--- src/rtl/cam_pkg.sv ---
// Shared definitions for the camera capture path.
//   - capture mode encodings driven on i_mode
//   - capture FSM state type
//   - byte-pair to pixel assembly helper
package cam_pkg;

    localparam logic [1:0] MODE_RGB444 = 2'd0;
    localparam logic [1:0] MODE_RGB565 = 2'd1;
    localparam logic [1:0] MODE_Y      = 2'd2;

    typedef enum logic [1:0] {
        S_IDLE  = 2'd0,
        S_SYNC  = 2'd1,
        S_FRAME = 2'd2
    } state_t;

    // Builds a 16-bit pixel from the first (b0) and second (b1) camera byte.
    // wide=1 selects the native 16-bit RGB565 layout; otherwise RGB565 is
    // reduced to 4 bits per channel so it fits a 12-bit pixel.
    // The reserved mode value falls through to RGB444.
    function automatic logic [15:0] assemble_pix(input logic [1:0] mode,
                                                 input logic       wide,
                                                 input logic [7:0] b0,
                                                 input logic [7:0] b1);
        logic [15:0] pix;
        pix = {4'h0, b0[3:0], b1};
        case (mode)
            MODE_RGB565: begin
                if (wide) pix = {b0, b1};
                else      pix = {4'h0, b0[7:4], b0[2:0], b1[7], b1[4:1]};
            end
            MODE_Y:  pix = {8'h00, b0};
            default: ;
        endcase
        return pix;
    endfunction

endpackage

--- src/rtl/sync_fifo_fwft.sv ---
// Single-clock first-word-fall-through FIFO.
// Ports:
//   clk, rst_n   clock, asynchronous active-low reset
//   push, din    write request and data
//   pop          read request (ignored while empty)
//   dout         head entry, forced to 0 while empty
//   full, empty  status
// A push into a full FIFO is accepted only if a pop happens in the same cycle.
module sync_fifo_fwft #(
    parameter int DW = 14,
    parameter int AW = 3
) (
    input  logic          clk,
    input  logic          rst_n,
    input  logic          push,
    input  logic [DW-1:0] din,
    input  logic          pop,
    output logic [DW-1:0] dout,
    output logic          full,
    output logic          empty
);

    localparam int DEPTH = 1 << AW;

    logic [DW-1:0] mem [DEPTH];
    logic [AW:0]   wr_ptr;
    logic [AW:0]   rd_ptr;
    logic          pop_ok;
    logic          push_ok;

    // The extra pointer MSB separates full from empty when the indices match.
    assign empty   = (wr_ptr == rd_ptr);
    assign full    = (wr_ptr[AW] != rd_ptr[AW]) &&
                     (wr_ptr[AW-1:0] == rd_ptr[AW-1:0]);
    assign pop_ok  = pop & ~empty;
    assign push_ok = push & (~full | pop_ok);

    always_ff @(posedge clk or negedge rst_n) begin
        if (!rst_n) begin
            wr_ptr <= '0;
            rd_ptr <= '0;
        end else begin
            if (push_ok) wr_ptr <= wr_ptr + 1'b1;
            if (pop_ok)  rd_ptr <= rd_ptr + 1'b1;
        end
    end

    always_ff @(posedge clk) begin
        if (push_ok) mem[wr_ptr[AW-1:0]] <= din;
    end

    // Gating keeps the outputs at 0 whenever nothing is valid, including reset.
    assign dout = empty ? '0 : mem[rd_ptr[AW-1:0]];

endmodule

--- src/rtl/cam_capture_roi.sv ---
// OV7670 capture with crop window, power-of-two decimation and FWFT output.
// Ports:
//   i_clk, i_rstn         pixel clock, asynchronous active-low reset
//   i_en                  capture enable
//   i_mode, i_dec         pixel format and decimation shift (latched per frame)
//   i_x0/i_x1/i_y0/i_y1   inclusive crop window (latched per frame)
//   i_clr_ovf             clears o_overflow
//   i_vsync, i_href, i_D  camera timing and data byte
//   i_ready               downstream ready
//   o_valid, o_data       FIFO head
//   o_sof, o_eol          head is first pixel of frame / last pixel of line
//   o_overflow            sticky drop indicator
//   o_frame_cnt           completed frame count
//
// state   | meaning
// S_IDLE  | capture disabled
// S_SYNC  | enabled, waiting for vsync fall (start of frame)
// S_FRAME | capturing bytes until vsync rises
module cam_capture_roi
    import cam_pkg::*;
#(
    parameter int PIX_W   = 12,
    parameter int CNT_W   = 10,
    parameter int FIFO_AW = 3,
    parameter int FCNT_W  = 16
) (
    input  logic              i_clk,
    input  logic              i_rstn,
    input  logic              i_en,
    input  logic [1:0]        i_mode,
    input  logic [1:0]        i_dec,
    input  logic [CNT_W-1:0]  i_x0,
    input  logic [CNT_W-1:0]  i_x1,
    input  logic [CNT_W-1:0]  i_y0,
    input  logic [CNT_W-1:0]  i_y1,
    input  logic              i_clr_ovf,
    input  logic              i_vsync,
    input  logic              i_href,
    input  logic [7:0]        i_D,
    input  logic              i_ready,
    output logic              o_valid,
    output logic [PIX_W-1:0]  o_data,
    output logic              o_sof,
    output logic              o_eol,
    output logic              o_overflow,
    output logic [FCNT_W-1:0] o_frame_cnt
);

    state_t state, state_nxt;

    logic vs_q, hr_q;
    logic vs_fall, vs_rise, hr_fall;
    logic frame_start;
    logic capturing;

    logic [1:0]       cfg_mode;
    logic [1:0]       cfg_dec;
    logic [CNT_W-1:0] cfg_x0, cfg_x1, cfg_y0, cfg_y1;
    logic [CNT_W-1:0] x_last;
    logic [CNT_W-1:0] x_span;
    logic [CNT_W-1:0] x_last_d;

    logic             phase;
    logic [7:0]       b0, b1;
    logic [CNT_W-1:0] x, y;
    logic             pair_vld;
    logic [CNT_W-1:0] pair_x, pair_y;

    logic [CNT_W-1:0] dec_mask;
    logic [CNT_W-1:0] dx, dy;
    logic             keep;
    logic [15:0]      pix_full;
    logic [PIX_W-1:0] pix_next;

    logic             sof_pend;
    logic             pix_vld;
    logic [PIX_W-1:0] pix_data;
    logic             pix_sof, pix_eol;

    logic             fifo_full, fifo_empty;
    logic             pop;
    logic [PIX_W+1:0] fifo_dout;

    function automatic logic [CNT_W-1:0] sat_inc(input logic [CNT_W-1:0] v);
        return (v == '1) ? v : v + 1'b1;
    endfunction

    assign vs_fall     = vs_q & ~i_vsync;
    assign vs_rise     = ~vs_q & i_vsync;
    assign hr_fall     = hr_q & ~i_href;
    assign frame_start = (state == S_SYNC) && i_en && vs_fall;
    assign capturing   = (state == S_FRAME) && i_href;

    always_ff @(posedge i_clk or negedge i_rstn) begin
        if (!i_rstn) begin
            state <= S_IDLE;
            vs_q  <= 1'b0;
            hr_q  <= 1'b0;
        end else begin
            state <= state_nxt;
            vs_q  <= i_vsync;
            hr_q  <= i_href;
        end
    end

    always_comb begin
        state_nxt = state;
        case (state)
            S_IDLE:  if (i_en) state_nxt = S_SYNC;
            S_SYNC: begin
                if (!i_en)        state_nxt = S_IDLE;
                else if (vs_fall) state_nxt = S_FRAME;
            end
            S_FRAME: if (vs_rise) state_nxt = i_en ? S_SYNC : S_IDLE;
            default: state_nxt = S_IDLE;
        endcase
    end

    // Last column that survives decimation; this is where eol is flagged.
    assign x_span   = i_x1 - i_x0;
    assign x_last_d = i_x0 + ((x_span >> i_dec) << i_dec);

    always_ff @(posedge i_clk or negedge i_rstn) begin
        if (!i_rstn) begin
            cfg_mode <= MODE_RGB444;
            cfg_dec  <= '0;
            cfg_x0   <= '0;
            cfg_x1   <= '0;
            cfg_y0   <= '0;
            cfg_y1   <= '0;
            x_last   <= '0;
        end else if (vs_fall) begin
            cfg_mode <= i_mode;
            cfg_dec  <= i_dec;
            cfg_x0   <= i_x0;
            cfg_x1   <= i_x1;
            cfg_y0   <= i_y0;
            cfg_y1   <= i_y1;
            x_last   <= x_last_d;
        end
    end

    // Byte pairing and position counters. The pixel position travels with the
    // byte pair so a following href fall cannot disturb it.
    always_ff @(posedge i_clk or negedge i_rstn) begin
        if (!i_rstn) begin
            phase    <= 1'b0;
            b0       <= '0;
            b1       <= '0;
            x        <= '0;
            y        <= '0;
            pair_vld <= 1'b0;
            pair_x   <= '0;
            pair_y   <= '0;
        end else begin
            pair_vld <= capturing & phase;
            if (capturing) begin
                phase <= ~phase;
                if (!phase) begin
                    b0 <= i_D;
                end else begin
                    b1     <= i_D;
                    pair_x <= x;
                    pair_y <= y;
                    x      <= sat_inc(x);
                end
            end else if (!i_href) begin
                phase <= 1'b0;
            end

            if (frame_start) begin
                x <= '0;
                y <= '0;
            end else if (hr_fall) begin
                x <= '0;
                if (state == S_FRAME) y <= sat_inc(y);
            end
        end
    end

    assign dec_mask = ~({CNT_W{1'b1}} << cfg_dec);
    assign dx       = pair_x - cfg_x0;
    assign dy       = pair_y - cfg_y0;
    assign keep     = (pair_x >= cfg_x0) && (pair_x <= cfg_x1) &&
                      (pair_y >= cfg_y0) && (pair_y <= cfg_y1) &&
                      ((dx & dec_mask) == '0) && ((dy & dec_mask) == '0);

    assign pix_full = assemble_pix(cfg_mode, (PIX_W == 16), b0, b1);

    if (PIX_W == 16) begin : g_pix16
        assign pix_next = pix_full;
    end else begin : g_pix12
        logic unused_pix_hi;
        assign pix_next      = pix_full[PIX_W-1:0];
        assign unused_pix_hi = ^pix_full[15:PIX_W];
    end

    always_ff @(posedge i_clk or negedge i_rstn) begin
        if (!i_rstn) begin
            sof_pend <= 1'b0;
            pix_vld  <= 1'b0;
            pix_data <= '0;
            pix_sof  <= 1'b0;
            pix_eol  <= 1'b0;
        end else begin
            pix_vld <= pair_vld & keep;
            if (pair_vld && keep) begin
                pix_data <= pix_next;
                pix_sof  <= sof_pend;
                pix_eol  <= (pair_x == x_last);
            end
            if (frame_start)           sof_pend <= 1'b1;
            else if (pair_vld && keep) sof_pend <= 1'b0;
        end
    end

    assign pop = o_valid & i_ready;

    sync_fifo_fwft #(
        .DW (PIX_W + 2),
        .AW (FIFO_AW)
    ) u_fifo (
        .clk   (i_clk),
        .rst_n (i_rstn),
        .push  (pix_vld),
        .din   ({pix_sof, pix_eol, pix_data}),
        .pop   (pop),
        .dout  (fifo_dout),
        .full  (fifo_full),
        .empty (fifo_empty)
    );

    assign o_valid = ~fifo_empty;
    assign o_sof   = fifo_dout[PIX_W+1];
    assign o_eol   = fifo_dout[PIX_W];
    assign o_data  = fifo_dout[PIX_W-1:0];

    // Set wins over clear so a drop in the clearing cycle is not lost.
    always_ff @(posedge i_clk or negedge i_rstn) begin
        if (!i_rstn) begin
            o_overflow  <= 1'b0;
            o_frame_cnt <= '0;
        end else begin
            if (pix_vld && fifo_full && !pop) o_overflow <= 1'b1;
            else if (i_clr_ovf)               o_overflow <= 1'b0;
            if (state == S_FRAME && vs_rise)  o_frame_cnt <= o_frame_cnt + 1'b1;
        end
    end

endmodule
--- config.mk ---
export PLATFORM = ihp-sg13g2
export DESIGN_NAME = cam_capture_roi
export DESIGN_NICKNAME = d
export VERILOG_FILES = /design/src/rtl/cam_pkg.sv /design/src/rtl/sync_fifo_fwft.sv /design/src/rtl/cam_capture_roi.sv
export SDC_FILE = /design/constraint.sdc
export NUM_CORES = 1
export LEC_CHECK = 0
export BUFFER_PORTS_ARGS = -buffer_cell sg13g2_buf_2
export CORE_AREA = 20 20 273 201
export DETAILED_ROUTE_END_ITERATION = 8
export DIE_AREA = 0 0 293 221
export HOLD_SLACK_MARGIN = 0.08
export PLACE_DENSITY = 0.76
export SLEW_MARGIN = 10
export SYNTH_ARGS = -nofsm -noshare
export SYNTH_HDL_FRONTEND = slang
export SYNTH_SLANG_ARGS = --single-unit
--- constraint.sdc ---
create_clock -name i_clk -period 1.8 [get_ports i_clk]
set_clock_uncertainty 0.1 [all_clocks]
set_input_delay 0.18 -clock i_clk [delete_from_list [all_inputs] [get_ports i_clk]]
set_output_delay 0.18 -clock i_clk [all_outputs]
set_load 0.02 [all_outputs]
--- ihp-sg13g2_excerpts/config.mk ---
# Excerpt of ihp-sg13g2/config.mk
# The design's config.mk overrides what is set with ?=.
export DONT_USE_CELLS += \
sg13g2_lgcp_1 \
sg13g2_sighold \
sg13g2_slgcp_1 \
sg13g2_dfrbp_2
export IO_PLACER_V ?= Metal2
export IO_PLACER_H ?= Metal3
export MIN_ROUTING_LAYER    ?= Metal2
export MAX_ROUTING_LAYER    ?= Metal5
--- ihp-sg13g2_excerpts/tech.lef ---
# Excerpt of ihp-sg13g2/lef/sg13g2_tech.lef
LAYER Metal1
  TYPE ROUTING ;
  DIRECTION HORIZONTAL ;
  PITCH 0.42 ;
  WIDTH 0.16 ;
END Metal1
LAYER Metal2
  TYPE ROUTING ;
  DIRECTION VERTICAL ;
  PITCH 0.48 ;
  WIDTH 0.20 ;
END Metal2
LAYER Metal3
  TYPE ROUTING ;
  DIRECTION HORIZONTAL ;
  PITCH 0.42 ;
  WIDTH 0.20 ;
END Metal3
LAYER Metal4
  TYPE ROUTING ;
  DIRECTION VERTICAL ;
  PITCH 0.48 ;
  WIDTH 0.20 ;
END Metal4
LAYER Metal5
  TYPE ROUTING ;
  DIRECTION HORIZONTAL ;
  PITCH 0.42 ;
  WIDTH 0.20 ;
END Metal5
# Excerpt of ihp-sg13g2/lef/sg13g2_stdcell.lef
SITE CoreSite
  CLASS CORE ;
  SIZE 0.48 BY 3.78 ;
END CoreSite
--- ihp-sg13g2_excerpts/setRC.tcl ---
# Excerpt of ihp-sg13g2/setRC.tcl
# Resistance in kohm and capacitance in pF, per um of wire. Final timing uses extracted values instead.
set_layer_rc -layer Metal2 -resistance 2.53519E-03 -capacitance 1.69121E-04
set_layer_rc -layer Metal3 -resistance 1.54329E-03 -capacitance 1.82832E-04
set_layer_rc -layer Metal4 -resistance 6.31424E-04 -capacitance 1.66454E-04
set_layer_rc -layer Metal5 -resistance 6.84051E-04 -capacitance 8.57431E-05
set_wire_rc -signal -resistance 2.07259E-03 -capacitance 1.73072E-04
set_wire_rc -clock -resistance 2.48603E-03 -capacitance 1.44812E-04
--- ihp-sg13g2_excerpts/cells.lib ---
/* Excerpt of the cell library that the flow read, with its values unchanged. Cells: for some kinds
   of gate, the type with the most instances after synthesis of run 1. It also covers part of the
   worst setup path after layout of run 1. Delay tables are given for some arcs of that path, cut to
   the rows and columns near its slews and loads. Everything else is left out. */
/* ihp-sg13g2/lib/sg13g2_stdcell_typ_1p20V_25C.lib */
library (sg13g2_stdcell_typ_1p20V_25C) {
  delay_model : table_lookup;
  capacitive_load_unit (1,pf);
  leakage_power_unit : "1pW";
  time_unit : "1ns";
  voltage_unit : "1V";
  nom_temperature : 25;
  nom_voltage : 1.2;
  operating_conditions (sg13g2_stdcell_typ_1p20V_25C) {
    process : 1;
    temperature : 25;
    voltage : 1.2;
  }
  lu_table_template (TIMING_DELAY_7x7ds1) {
    variable_1 : input_net_transition;
    variable_2 : total_output_net_capacitance;
  }
  cell (sg13g2_a21oi_1) {
    area : 9.072;
    pin (Y) {
      direction : "output";
      function : "!((A1*A2)+B1)";
      max_capacitance : 0.3;
      timing () {
        related_pin : "A2";
        timing_sense : negative_unate;
        timing_type : combinational;
        cell_fall (TIMING_DELAY_7x7ds1) {
          index_1 ("0.0186, 0.0966");
          index_2 ("0.001, 0.0234");
          values ( \
            "0.0437264, 0.138243", \
            "0.0725252, 0.175583" \
          );
        }
      }
    }
    pin (A1) {
      direction : "input";
      capacitance : 0.00301392;
    }
    pin (A2) {
      direction : "input";
      capacitance : 0.00304949;
    }
    pin (B1) {
      direction : "input";
      capacitance : 0.00287829;
    }
  }
  cell (sg13g2_and2_1) {
    area : 9.072;
    pin (X) {
      direction : "output";
      function : "(A*B)";
      max_capacitance : 0.3;
      timing () {
        related_pin : "A";
        timing_sense : positive_unate;
        timing_type : combinational;
        cell_rise (TIMING_DELAY_7x7ds1) {
          index_1 ("0.0186, 0.0966, 0.174, 0.3294");
          index_2 ("0.001, 0.0234");
          values ( \
            "0.0662975, 0.135082", \
            "0.0984872, 0.168245", \
            "0.119611, 0.190195", \
            "0.149466, 0.222967" \
          );
        }
      }
    }
    pin (A) {
      direction : "input";
      capacitance : 0.00254256;
    }
    pin (B) {
      direction : "input";
      capacitance : 0.00253612;
    }
  }
  cell (sg13g2_buf_8) {
    area : 23.5872;
    pin (X) {
      direction : "output";
      function : "A";
      max_capacitance : 2.4;
      timing () {
        related_pin : "A";
        timing_sense : positive_unate;
        timing_type : combinational;
        cell_fall (TIMING_DELAY_7x7ds1) {
          index_1 ("0.0966, 0.174, 0.3294");
          index_2 ("0.001, 0.1872");
          values ( \
            "0.100198, 0.166951", \
            "0.124937, 0.193854", \
            "0.160674, 0.234479" \
          );
        }
      }
    }
    pin (A) {
      direction : "input";
      capacitance : 0.00856578;
    }
  }
  cell (sg13g2_dfrbpq_1) {
    area : 48.9888;
    cell_leakage_power : 510.516;
    pin (Q) {
      direction : "output";
      function : "IQ";
      max_capacitance : 0.3;
      timing () {
        related_pin : "CLK";
        timing_sense : non_unate;
        timing_type : rising_edge;
        cell_rise (TIMING_DELAY_7x7ds1) {
          index_1 ("0.0186, 0.0966, 0.174");
          index_2 ("0.001, 0.0234, 0.039");
          values ( \
            "0.156312, 0.221556, 0.264872", \
            "0.193883, 0.259702, 0.303134", \
            "0.219552, 0.28525, 0.328671" \
          );
        }
      }
    }
    pin (CLK) {
      direction : "input";
      capacitance : 0.00276968;
    }
    pin (D) {
      direction : "input";
      capacitance : 0.00141962;
    }
    pin (RESET_B) {
      direction : "input";
      capacitance : 0.00508666;
    }
    ff (IQ,IQN) {
      clear : "RESET_B'";
      clocked_on : "CLK";
      next_state : "D";
    }
  }
  cell (sg13g2_mux2_1) {
    area : 18.144;
    cell_leakage_power : 246.339;
    pin (X) {
      direction : "output";
      function : "(!S*A0)+(S*A1)";
      max_capacitance : 0.3;
    }
    pin (A0) {
      direction : "input";
      capacitance : 0.00278055;
    }
    pin (A1) {
      direction : "input";
      capacitance : 0.00288461;
    }
    pin (S) {
      direction : "input";
      capacitance : 0.00505031;
    }
  }
  cell (sg13g2_nand2_1) {
    area : 7.2576;
    cell_leakage_power : 81.2456;
    pin (Y) {
      direction : "output";
      function : "!(A*B)";
      max_capacitance : 0.3;
    }
    pin (A) {
      direction : "input";
      capacitance : 0.00288593;
    }
    pin (B) {
      direction : "input";
      capacitance : 0.00297812;
    }
  }
  cell (sg13g2_nand4_1) {
    area : 10.8864;
    pin (Y) {
      direction : "output";
      function : "!(A*B*C*D)";
      max_capacitance : 0.3;
      timing () {
        related_pin : "C";
        timing_sense : negative_unate;
        timing_type : combinational;
        cell_fall (TIMING_DELAY_7x7ds1) {
          index_1 ("0.0966, 0.174, 0.3294");
          index_2 ("0.001, 0.0234");
          values ( \
            "0.10484, 0.287102", \
            "0.122763, 0.31317", \
            "0.149237, 0.359991" \
          );
        }
      }
    }
    pin (A) {
      direction : "input";
      capacitance : 0.00287103;
    }
    pin (B) {
      direction : "input";
      capacitance : 0.00301034;
    }
    pin (C) {
      direction : "input";
      capacitance : 0.00302907;
    }
    pin (D) {
      direction : "input";
      capacitance : 0.00299934;
    }
  }
  cell (sg13g2_o21ai_1) {
    area : 9.072;
    cell_leakage_power : 126.64;
    pin (Y) {
      direction : "output";
      function : "!((A1+A2)*B1)";
      max_capacitance : 0.3;
    }
    pin (A1) {
      direction : "input";
      capacitance : 0.00337155;
    }
    pin (A2) {
      direction : "input";
      capacitance : 0.0033406;
    }
    pin (B1) {
      direction : "input";
      capacitance : 0.00320963;
    }
  }
}
======== Cells and area after synthesis of run 1, for the excerpt's cell types ========
cells by type
  library cell      count  total area (um^2)
  dfrbpq_1          269    13178.0
  mux2_1            201    3646.9
  nand2_1           76     551.6
  o21ai_1           67     607.8
  a21oi_1           35     317.5
  nand4_1           16     174.2
  and2_1            12     108.9
  buf_8             4      94.3
  other types (38)  485    5700.6
  all cells         1165   24379.9

======== Cell delays on the worst setup path of the routed design of run 1 ========
With extracted wires. A load is pins plus wire; the timer also models wire resistance, so a delay can differ from the table's value at that load.
start of the path
  path kind ............................... register -> register
  launch clock arrival .................... 0.3018 ns
arc by arc
  library cell  arc       transitions   wire delay to the input (ns)  input transition (ns)  output load (pF)  arc delay (ns)
  dfrbpq_1      CLK to Q  rise to rise  0.0000                        0.0250                 0.0252            0.2295
  nor2b_2       A to Y    rise to fall  0.0002                        0.1080                 0.0097            0.0573
  buf_1         A to X    fall to fall  0.0001                        0.0377                 0.0172            0.1006
  nor4_2        C to Y    fall to rise  0.0004                        0.0616                 0.0112            0.1661
  and2_1        A to X    rise to rise  0.0002                        0.1528                 0.0039            0.1230
  a21oi_1       A2 to Y   rise to fall  0.0000                        0.0338                 0.0076            0.0776
  nor3_1        C to Y    fall to rise  0.0001                        0.0625                 0.0046            0.1013
  nand4_1       C to Y    rise to fall  0.0000                        0.1031                 0.0066            0.1524
  or4_1         B to X    fall to fall  0.0001                        0.1117                 0.0290            0.3135
  buf_8         A to X    fall to fall  0.0007                        0.1204                 0.0490            0.1249
  mux2_1        S to X    fall to rise  0.0007                        0.0358                 0.0052            0.1359
end of the path
  arrival time ............................ 1.8863 ns
  data required time ...................... 1.8815 ns
  slack ................................... -0.0049 ns

==> results of run 1 <==
[cells in the final DEF (no fill, tap or decap), types with 46 or more instances in the layout]
cell type,n
buf_2,102
o21ai_1,67
xnor2_1,46
dlygate4sd3_1,57
mux2_1,201
buf_1,135
tiehi,112
dfrbpq_1,263
nor2_1,62
nand2_1,76
[worst max path at each step]
stage                         from               to  slack (ns)  depth (start not counted)
floorplan           o_frame_cnt[1]  o_frame_cnt[15]        0.18                         10
global placement         cfg_y0[0]      pix_data[9]       -0.11                         10
detailed placement       cfg_y0[0]      pix_data[8]       -0.14                         10
CTS                      cfg_y0[0]      pix_data[2]       0.003                         10
global route             cfg_y0[0]      pix_data[2]       -0.10                         11
finish                   pair_y[0]      pix_data[2]      -0.005                         10
[cell families (layout without fill, tap and decap cells)]
family | after synthesis | in the layout | synth area share [%]
other cells | 1 | 112 | 0.0298
simple gates | 329 | 329 | 12.1
buf+inv | 130 | 389 | 4.51
flops | 269 | 269 | 54.1
mux | 232 | 232 | 19.6
xor+xnor | 79 | 79 | 4.70
compound gates | 125 | 125 | 5.04
[synth_stat cells (2+ instances only)]
master / instances
nor3_1: 16
dfrbpq_1: 269
nand2_1: 76
inv_1: 31
inv_2: 4
mux2_1: 201
mux4_1: 28
a22oi_1: 6
and3_2: 2
buf_4: 9
o21ai_1: 67
nor3_2: 3
or2_1: 5
and2_1: 12
buf_8: 4
a21o_1: 5
and4_1: 4
a221oi_1: 11
nor4_1: 5
nand2b_1: 39
buf_2: 18
and3_1: 5
nand4_1: 16
mux2_2: 3
nand3b_1: 6
xor2_1: 33
buf_1: 62
nand3_1: 21
nor2_1: 62
xnor2_1: 46
nor2b_2: 2
nor4_2: 3
a21oi_1: 35
or4_1: 3
nor2b_1: 42
[report_power, final]
group          switching [mW]  internal, mW
Sequential              0.255          8.53
Clock                    1.78          3.62
Combinational           0.883          1.32
Total                    2.92          13.5
[through the flow]
stage	instance area [µm²]	setup TNS, ns
floorplan	25200	0
global placement	26100	-1.06
detailed placement	26100	-1.44
CTS	29200	0
global route	29400	-1.44
finish	29400	-0.00659
[worst max-delay path: cells and delay by family, from the launching register on]
family          cells  cell delay (ns)
simple gates        6             0.91
flops               1             0.23
buf+inv             2             0.22
mux                 1             0.14
compound gates      1             0.08
[per-layer routing]
| metal | vias to the layer above | wire length [µm] | share of wire, % | GRT usage, % |
|---|---|---|---|---|
| Metal5 | - | 29 | 0.068 | 0 |
| Metal4 | 2 | 469 | 1.1 | 0.0336 |
| Metal3 | 113 | 20400 | 47 | 15.2 |
| Metal2 | 4179 | 22100 | 51 | 19.7 |
| Metal1 | 4884 | - | - | - |
[layout make-up]
cell class	count	area, µm²
multi-input cells	765	10100
fillers	1998	15400
clock buffers	50	2050
tie cells	112	813
repair buffers	303	3010
inverters	36	218
flip-flops and latches	269	13200
[timing repair]
item / 4_1_cts / 5_1_grt
setup buffers: 1 / 19
endpoints found under the setup margin: 24 / 93
resized for setup: 10 / 21
hold endpoints to repair: 73 / 0
hold buffers: 58 / 0
pin swaps: 2 / 19
==> flow_summary.yaml, run 1 <==
synth:
  yosys-top-cells-area: "dfrbpq_1 54%, mux2_1 15%, mux4_1 4.4%, xnor2_1 2.7%, o21ai_1 2.5%"
  synth-seq-cells: 269
  synthesis.area_mm2: 0.0244
  synth_largest_type_area_fraction_pct: 54.1
  synthesis.yosys.warnings: 1
  ys.flop_type: "dfrbpq_1"
  synth.lib_cells_used.distinct: 46
  synth.yosys.seq_area_share_pct: 54.1
  synth_area_leader_cell: "dfrbpq_1"
  avgSynthCellArea_um2: 20.9
  synthesis.instances: 1165
placed_design:
  place.gp.congestion: 0.500
  placed_insts: 1407
  detailedPlacementHpwl_um: 31800
  placement.io_buffers: 90
  placement.setup.worst_slack_ns: -0.135
cts:
  ctsHtreeMaxLevel: 3
  path_clk_slew_ns: 0.03
  cts.sinks: 269
  tritoncts: "built"
  clk_latency_ns: 0.30
  max-clock-path-buffers: 3
  cts_buffers: 43
  cts_root_buffer: "buf_8"
sta:
  rsz0062_at_grt: "true"
  period_minus_slack_ns: 1.80
  max_freq_mhz: 554
  maxSlewHeadroom_pct: 87.1
  postLayoutSetupSlackWorst_ns: -0.00486
  final_min_period_over_clock_period_pct: 100
  fanout_violations: 0
  worst_hold_check_slack_ns: 0.110
  total_count_of_hold_check_failures_in_the_final_report: 0
  worst_pin_slew_ns: 0.324
  pins_over_their_slew_limit: 0
  final-setup-viol-count: 2
critical_path:
  worst_path_max_delay_cell: "or4_1"
  critical_path.max_stage_delay_ns: 0.31
  cp_data_arrival_time_ns: 1.89
  crit_chain: "nor2b_2, buf_1, nor4_2, and2_1, a21oi_1, nor3_1, nand4_1, or4_1, buf_8, mux2_1"
  worstPathRequired_ns: 1.88
  rr_worst_depth: 10
  timing.critical_path.fanout_max: 8
  cp-start-kind: "register"
  critPathKind: "register to register"
  worst_r2r_startpoint: "pair_y[0]"
  r2r_end: "pix_data[2]"
  slack_of_the_worst_reg_to_reg_path_ns: -0.005
  cp-end-kind: "register"
detailed_routing:
  wire_per_inst_um: 28.0
  num_vias: 9178
  final_routed_wirelength_um: 42900
  drc: 0
  post_drt_via_cell_ratio: 5.98
  number_of_violations_reported_at_the_end_of_detailed_routing_iteration_0: 366
  drtAntennaViolNets: 0
  drtPass1Iterations: 4
worst_hold_path:
  holdPathEnd: "cfg_x0[1]"
  hold_class: "input pin to register"
  hold_path.startpoint: "i_x0[1]"
  hold-path-cell-count: 3
run:
  cap_violations: 0
final_layout:
  area_delta_synth_final_pct: 20.7
  instances_no_fill: 1535
  layout-drive-gt1-share_pct: 13.0
  largest_register_ff_count: 112
  layout.core_utilization_pct: 65.6
  n_antenna_cell: 0
  final_nets: 1589
die:
  tap_cells: 0
  rows: 47
  floorplan.io_pins: 91
  floorplan.die.width_um: 293
  floorplan.core_area_mm2: 0.0449
  start_util_pct: 54.4
  die-area_mm2: 0.0648
  die_y_um: 221
global_route:
  grt_first_pass_wirelength_um: 66800
  grt_remaining_overflow: 0
  first_global_vias: 10000
  global_route.usage.total_pct: 8.63
  initial_antenna_violation_count: 0
  largest_net_degree_at_the_start_of_global_routing: 9
power_and_ir_drop:
  maximum_vdd_ir_drop_v: 0.00986
  power_density_mw_per_mm2: 557
  total_leakage_power_nw: 1190
  design_power_total_mw: 16.4
run_status:
  violations: "negative setup slack"
  status: "finished, violations left"
(Power assumes the default switching activity.)
==> run 2: changes to the inputs <==
--- a/config.mk
+++ b/config.mk
@@ -6,11 +6,11 @@
 export NUM_CORES = 1
 export LEC_CHECK = 0
 export BUFFER_PORTS_ARGS = -buffer_cell sg13g2_buf_2
-export CORE_AREA = 20 20 273 201
+export CORE_AREA = 20 20 300 219
 export DETAILED_ROUTE_END_ITERATION = 8
-export DIE_AREA = 0 0 293 221
+export DIE_AREA = 0 0 320 239
 export HOLD_SLACK_MARGIN = 0.08
-export PLACE_DENSITY = 0.76
+export PLACE_DENSITY = 0.65
 export SLEW_MARGIN = 10
 export SYNTH_ARGS = -nofsm -noshare
 export SYNTH_HDL_FRONTEND = slang
==> run 2 against run 1 <==
Against the previous run: the run now ends clean; non-clock buffer count fell by 8; flip-flop and latch count did not move; sequential power about the same; first-iteration DRC count grew 6.6%; cell area up 0.64%.
==> flow_summary.yaml, run 2 (synthesis results as in run 1) <==
run_status:
  status: "complete, no violations"
global_route:
  grt_first_pass_wirelength_um: 68700
  initial_antenna_violation_count: 0
  global_route.usage.total_pct: 7.52
  grt_remaining_overflow: 0
  largest_net_degree_at_the_start_of_global_routing: 9
  first_global_vias: 10100
sta:
  max_freq_mhz: 579
  fanout_violations: 0
  maxSlewHeadroom_pct: 87.8
  final-setup-viol-count: 0
  worst_hold_check_slack_ns: 0.118
  rsz0062_at_grt: "true"
  worst_pin_slew_ns: 0.305
  final_min_period_over_clock_period_pct: 96.0
  pins_over_their_slew_limit: 0
  total_count_of_hold_check_failures_in_the_final_report: 0
  period_minus_slack_ns: 1.73
detailed_routing:
  post_drt_via_cell_ratio: 5.94
  drc: 0
  wire_per_inst_um: 28.7
  metal3RoutedLength_um: 21800
  drtAntennaViolNets: 0
  num_vias: 9076
  routedLengthmetal2_um: 21700
  dr_wl_metal4_um: 370
  final_routed_wirelength_um: 43900
  number_of_violations_reported_at_the_end_of_detailed_routing_iteration_0: 390
  drtPass1Iterations: 4
cts:
  max-clock-path-buffers: 3
  tritoncts: "built"
  ctsHtreeMaxLevel: 3
  cts.sinks: 269
  cts_buffers: 43
  cts_root_buffer: "buf_16"
  path_clk_slew_ns: 0.02
  clk_latency_ns: 0.27
power_and_ir_drop:
  maximum_vdd_ir_drop_v: 0.00950
  power.combinational.fraction_pct: 13.1
  switching_power_mw: 3.02
  total_leakage_power_nw: 1740
  design_power_total_mw: 16.9
  seq_power_share_pct: 52.0
  power_density_mw_per_mm2: 570
  clock_power_share_pct: 34.9
  sw_frac_of_total_pct: 17.9
  internal_power_mw: 13.8
die:
  start_util_pct: 45.2
  rows: 51
  floorplan.die.width_um: 320
  die_y_um: 239
  floorplan.io_pins: 91
  tap_cells: 0
  floorplan.core_area_mm2: 0.0539
  die-area_mm2: 0.0765
critical_path:
  critPathKind: "register to register"
  crit_chain: "nor2b_2, a221oi_1, nor3_1, o21ai_1, a221oi_1, nor2b_1, nor4_2, or4_1, buf_8, buf_8, mux2_1"
  critical_path.max_stage_delay_ns: 0.19
  worst_path_dominant_cell_family: "simple AND/OR/NAND/NOR gates"
  cp-end-kind: "register"
  timing.critical_path.fanout_max: 3
  cp_num_buf_inv: 2
  cp_data_arrival_time_ns: 1.77
  worstPathRequired_ns: 1.84
  worst_path_max_delay_cell: "dfrbpq_2"
  cp-start-kind: "register"
final_layout:
  final_nets: 1581
  most_common_cell_after_layout_fill_and_taps_aside: "dfrbpq_1"
  fill_cell_instance_count_of_the_final_layout: 2811
  layout-drive-gt1-share_pct: 13.4
  layout.cells.most_common_list: "263 x dfrbpq_1, 201 x mux2_1, 125 x buf_1"
  area_delta_synth_final_pct: 21.4
  largest_register_ff_count: 112
  n_antenna_cell: 0
worst_hold_path:
  hold_class: "input pin to register"
placed_design:
  placement.io_buffers: 90
  detailedPlacementHpwl_um: 33000
  place.gp.congestion: 0.501
run:
  cap_violations: 0
run 2: cell count changes in the layout (fill, tap and decap cells not counted), sizes merged:
cell         delta
dlygate4sd3     -3
dlygate4sd2     -1
buf             -4
run 2: path summary, 6_finish.rpt:
| path | from | end | cells past startpoint | slack, ns |
|---|---|---|---|---|
| setup / recovery | cfg_y0[0] | pix_data[11] | 11 | 0.07 |
| hold / removal | i_vsync | o_frame_cnt[2] | 4 | 0.12 |
| setup reg to reg | cfg_y0[0] | pix_data[11] | 11 | 0.07 |
| hold reg to reg | o_frame_cnt[15] | o_frame_cnt[15] | 1 | 0.18 |
| max in group asynchronous | i_rstn | o_overflow | 4 | 0.92 |
| min in group asynchronous | i_rstn | o_frame_cnt[2] | 2 | 0.18 |
run 2: timing repair:
action,CTS,global route
hold buffers,54,0
gates resized for setup,6,28
gates cloned,0,0
hold endpoints to repair,64,0
setup buffers,0,18
endpoints found under the setup margin,23,36
pin swaps,1,13
run 2: power groups by stage:
stage / Sequential, mW / Clock (mW) / Combinational (mW)
2_1_floorplan: 8.73 / 0 / 1.68
3_3_place_gp: 8.82 / 0 / 2.06
3_5_place_dp: 8.82 / 0 / 2.08
4_1_cts: 8.77 / 5.94 / 2.18
5_1_grt: 8.81 / 6.16 / 2.37
6_report: 8.77 / 5.89 / 2.20
run 2: final cells by class:
| class | count | area, µm² | area share [%] |
|---|---|---|---|
| Clock buffer | 50 | 2250 | 7.59 |
| Inverter | 36 | 218 | 0.735 |
| Multi-Input combinational cell | 765 | 10100 | 34.2 |
| Sequential cell | 269 | 13200 | 44.5 |
| Tie cell | 112 | 813 | 2.75 |
| Timing Repair Buffer | 295 | 3010 | 10.2 |
run 2: worst min-delay path: stages:
cell      delay [ns]
buf_2           0.08
nand3b_1        0.07
nor3_1          0.05
xnor2_1         0.07
run 2: through the flow:
step | area [µm²] | TNS, ns | setup WS, ns | instances | util [%]
after global placement | 26100 | 0 | 0.00725 | 1405 | 48.5
after floorplan | 25200 | 0 | 0.176 | 1276 | -
after detailed placement | 26100 | -0.875 | -0.0798 | 1405 | 48.5
after CTS | 29300 | 0 | 0.00352 | 1509 | 54.3
after global routing | 29600 | -0.438 | -0.0479 | 1527 | 54.9
final | 29600 | 0 | 0.0717 | 1527 | 54.9
run 2: per-layer routing:
layer | vias up | track usage [%] | part of all wire (%)
Metal1 | 4872 | - | -
Metal2 | 4129 | 16.6 | 50
Metal3 | 75 | 13.7 | 50
Metal4 | 0 | 0 | 0.84
Metal5 | - | 0 | 0
==> run 3: changes to the inputs <==
==> constraint.sdc (replaced) <==
create_clock -name i_clk -period 2 [get_ports i_clk]
set_clock_uncertainty 0.1 [all_clocks]
set_input_delay 0.2 -clock i_clk [delete_from_list [all_inputs] [get_ports i_clk]]
set_output_delay 0.2 -clock i_clk [all_outputs]
set_load 0.02 [all_outputs]
==> run 3 against run 2 <==
Against the previous run: non-clock buffer count decreased by 27; cell area decreased by 1.3%; sequential power decreased by 9.9%; routed wire length decreased by 3.6%; core utilization decreased by 0.70 points; cell count decreased by 1.8%; register-to-register slack improved by 0.06 ns; die area unchanged; critical path type is now input pin to register; critical endpoint is now x_last[8].
==> flow_summary.yaml, run 3 (synthesis results as in run 1) <==
run_status:
  status: "complete, no violations"
sta:
  max_freq_mhz: 510
  maxSlewHeadroom_pct: 85.9
  total_count_of_hold_check_failures_in_the_final_report: 0
  fanout_violations: 0
  pins_over_their_slew_limit: 0
  period_minus_slack_ns: 1.96
  final_min_period_over_clock_period_pct: 98.1
  final-setup-viol-count: 0
  worst_pin_slew_ns: 0.352
die:
  die_y_um: 239
  rows: 51
  floorplan.core_area_mm2: 0.0539
  floorplan.die.width_um: 320
  start_util_pct: 45.2
  tap_cells: 0
  floorplan.io_pins: 91
  die-area_mm2: 0.0765
detailed_routing:
  number_of_violations_reported_at_the_end_of_detailed_routing_iteration_0: 282
  final_routed_wirelength_um: 42300
  drtAntennaViolNets: 0
  drtPass1Iterations: 4
  drc: 0
  num_vias: 8963
  wire_per_inst_um: 28.2
  post_drt_via_cell_ratio: 5.98
placed_design:
  placement.io_buffers: 90
  place.gp.congestion: 0.502
  detailedPlacementHpwl_um: 32000
  placed_insts: 1383
cts:
  clk_latency_ns: 0.26
  cts_root_buffer: "buf_16"
  cts_buffers: 43
  path_clk_slew_ns: 0.02
  cts.sinks: 269
  ctsHtreeMaxLevel: 3
  max-clock-path-buffers: 3
  tritoncts: "built"
power_and_ir_drop:
  design_power_total_mw: 15.1
  power_density_mw_per_mm2: 516
  total_leakage_power_nw: 1750
  maximum_vdd_ir_drop_v: 0.00918
critical_path:
  path_common_cell: "buf_2"
  worst_r2r_startpoint: "cfg_y1[1]"
  critPathKind: "input pin to register"
  cp-start-kind: "input pin"
  rr_worst_depth: 9
  cp-end-kind: "register"
  cp_data_arrival_time_ns: 2.00
  crit_chain: "dlygate4sd3_1, buf_2, nand2b_2, a221oi_1, buf_2, o21ai_1, buf_2, a21oi_2, nor4_1, or3_2, nor4_2, xnor2_1, o21ai_1"
  worst_path_dominant_cell_family: "buffers and inverters"
  cp_num_buf_inv: 4
  timing.critical_path.fanout_max: 6
  critical_path.max_stage_delay_ns: 0.36
  critical_path_depth: 13
  worst_path_max_delay_cell: "dlygate4sd3_1"
  worstPathRequired_ns: 2.04
  r2r_end: "pix_data[4]"
  slack_of_the_worst_reg_to_reg_path_ns: 0.13
final_layout:
  seq_area_mm2: 0.0132
  layout-drive-gt1-share_pct: 12.0
  layout.cells.most_common_list: "269 x dfrbpq_1, 201 x mux2_1, 112 x tiehi"
  final_nets: 1554
  multi_input_area_mm2: 0.0101
  layout.core_utilization_pct: 54.2
  instances_no_fill: 1500
  most_common_cell_after_layout_fill_and_taps_aside: "dfrbpq_1"
  fill_cell_instance_count_of_the_final_layout: 2812
  largest_register_ff_count: 112
  area_delta_synth_final_pct: 19.9
  n_antenna_cell: 0
global_route:
  grt.metal3_usage_pct: 13.7
  gr-usage-metal2_pct: 15.6
  grt_remaining_overflow: 0
  global_route.peak_usage_layer: "Metal2"
  first_global_vias: 9889
  grt_first_pass_wirelength_um: 66700
  largest_net_degree_at_the_start_of_global_routing: 9
  globalRoutemetal4Util_pct: 0
  initial_antenna_violation_count: 0
  global_route.usage.total_pct: 7.29
worst_hold_path:
  hold_class: "input pin to async pin"
run:
  cap_violations: 0
## run 3: repair_timing
| item | CTS | global route |
|---|---|---|
| gates resized for setup | 1 | 6 |
| setup endpoints to repair | 2 | 20 |
| setup buffers | 0 | 13 |
| pin swaps | 0 | 13 |
| hold buffers | 55 | 0 |
| endpoints found under the hold margin | 65 | 0 |
## run 3: where the power goes
part | internal, mW | total, mW | switching [mW]
combinational | 1.14 | 1.91 | 0.776
sequential | 7.68 | 7.90 | 0.218
clock | 3.60 | 5.27 | 1.68
## run 3: area by class of cell
class                      count  area share, %
clock buffer                  50           7.69
inverter                      36          0.739
multi-input combinational    765           34.6
sequential                   269           45.1
tie                          112           2.78
timing repair buffer         268           9.11
## run 3: worst register-to-register path, delay by kind of cell (launching register included)
kind                   cells  stage delay, ns
muxes                      1            0.16
buffers and inverters      1            0.17
DFF                        1            0.22
AOI/OAI and AO/OA          4            0.59
and+or+nand+nor            3            0.52
## run 3: worst max path at each step
stage,from,to
2_1_floorplan,i_x0[0],x_last[9]
3_3_place_gp,i_x0[0],x_last[7]
3_5_place_dp,pair_y[0],pix_data[2]
4_1_cts,i_x0[1],x_last[9]
5_1_grt,i_x0[1],x_last[7]
6_report,i_x0[1],x_last[8]
## run 3: metal layers
metal	up-vias	wire [µm]
Metal5	-	0
Metal3	85	21600
Metal2	4063	20200
Metal4	0	515
Metal1	4815	-
## run 3: metrics by stage
stage	worst slack, ns	instance area [µm²]	hold slack, ns	setup TNS (ns)
2_1_floorplan	0.362	25200	0.132	0
3_3_place_gp	0.105	26000	0.175	0
3_5_place_dp	0.0579	26000	0.181	0
4_1_cts	0.00713	29100	0.0845	0
5_1_grt	-0.0112	29200	0.0913	-0.0156
6_report	0.0382	29200	0.110	0
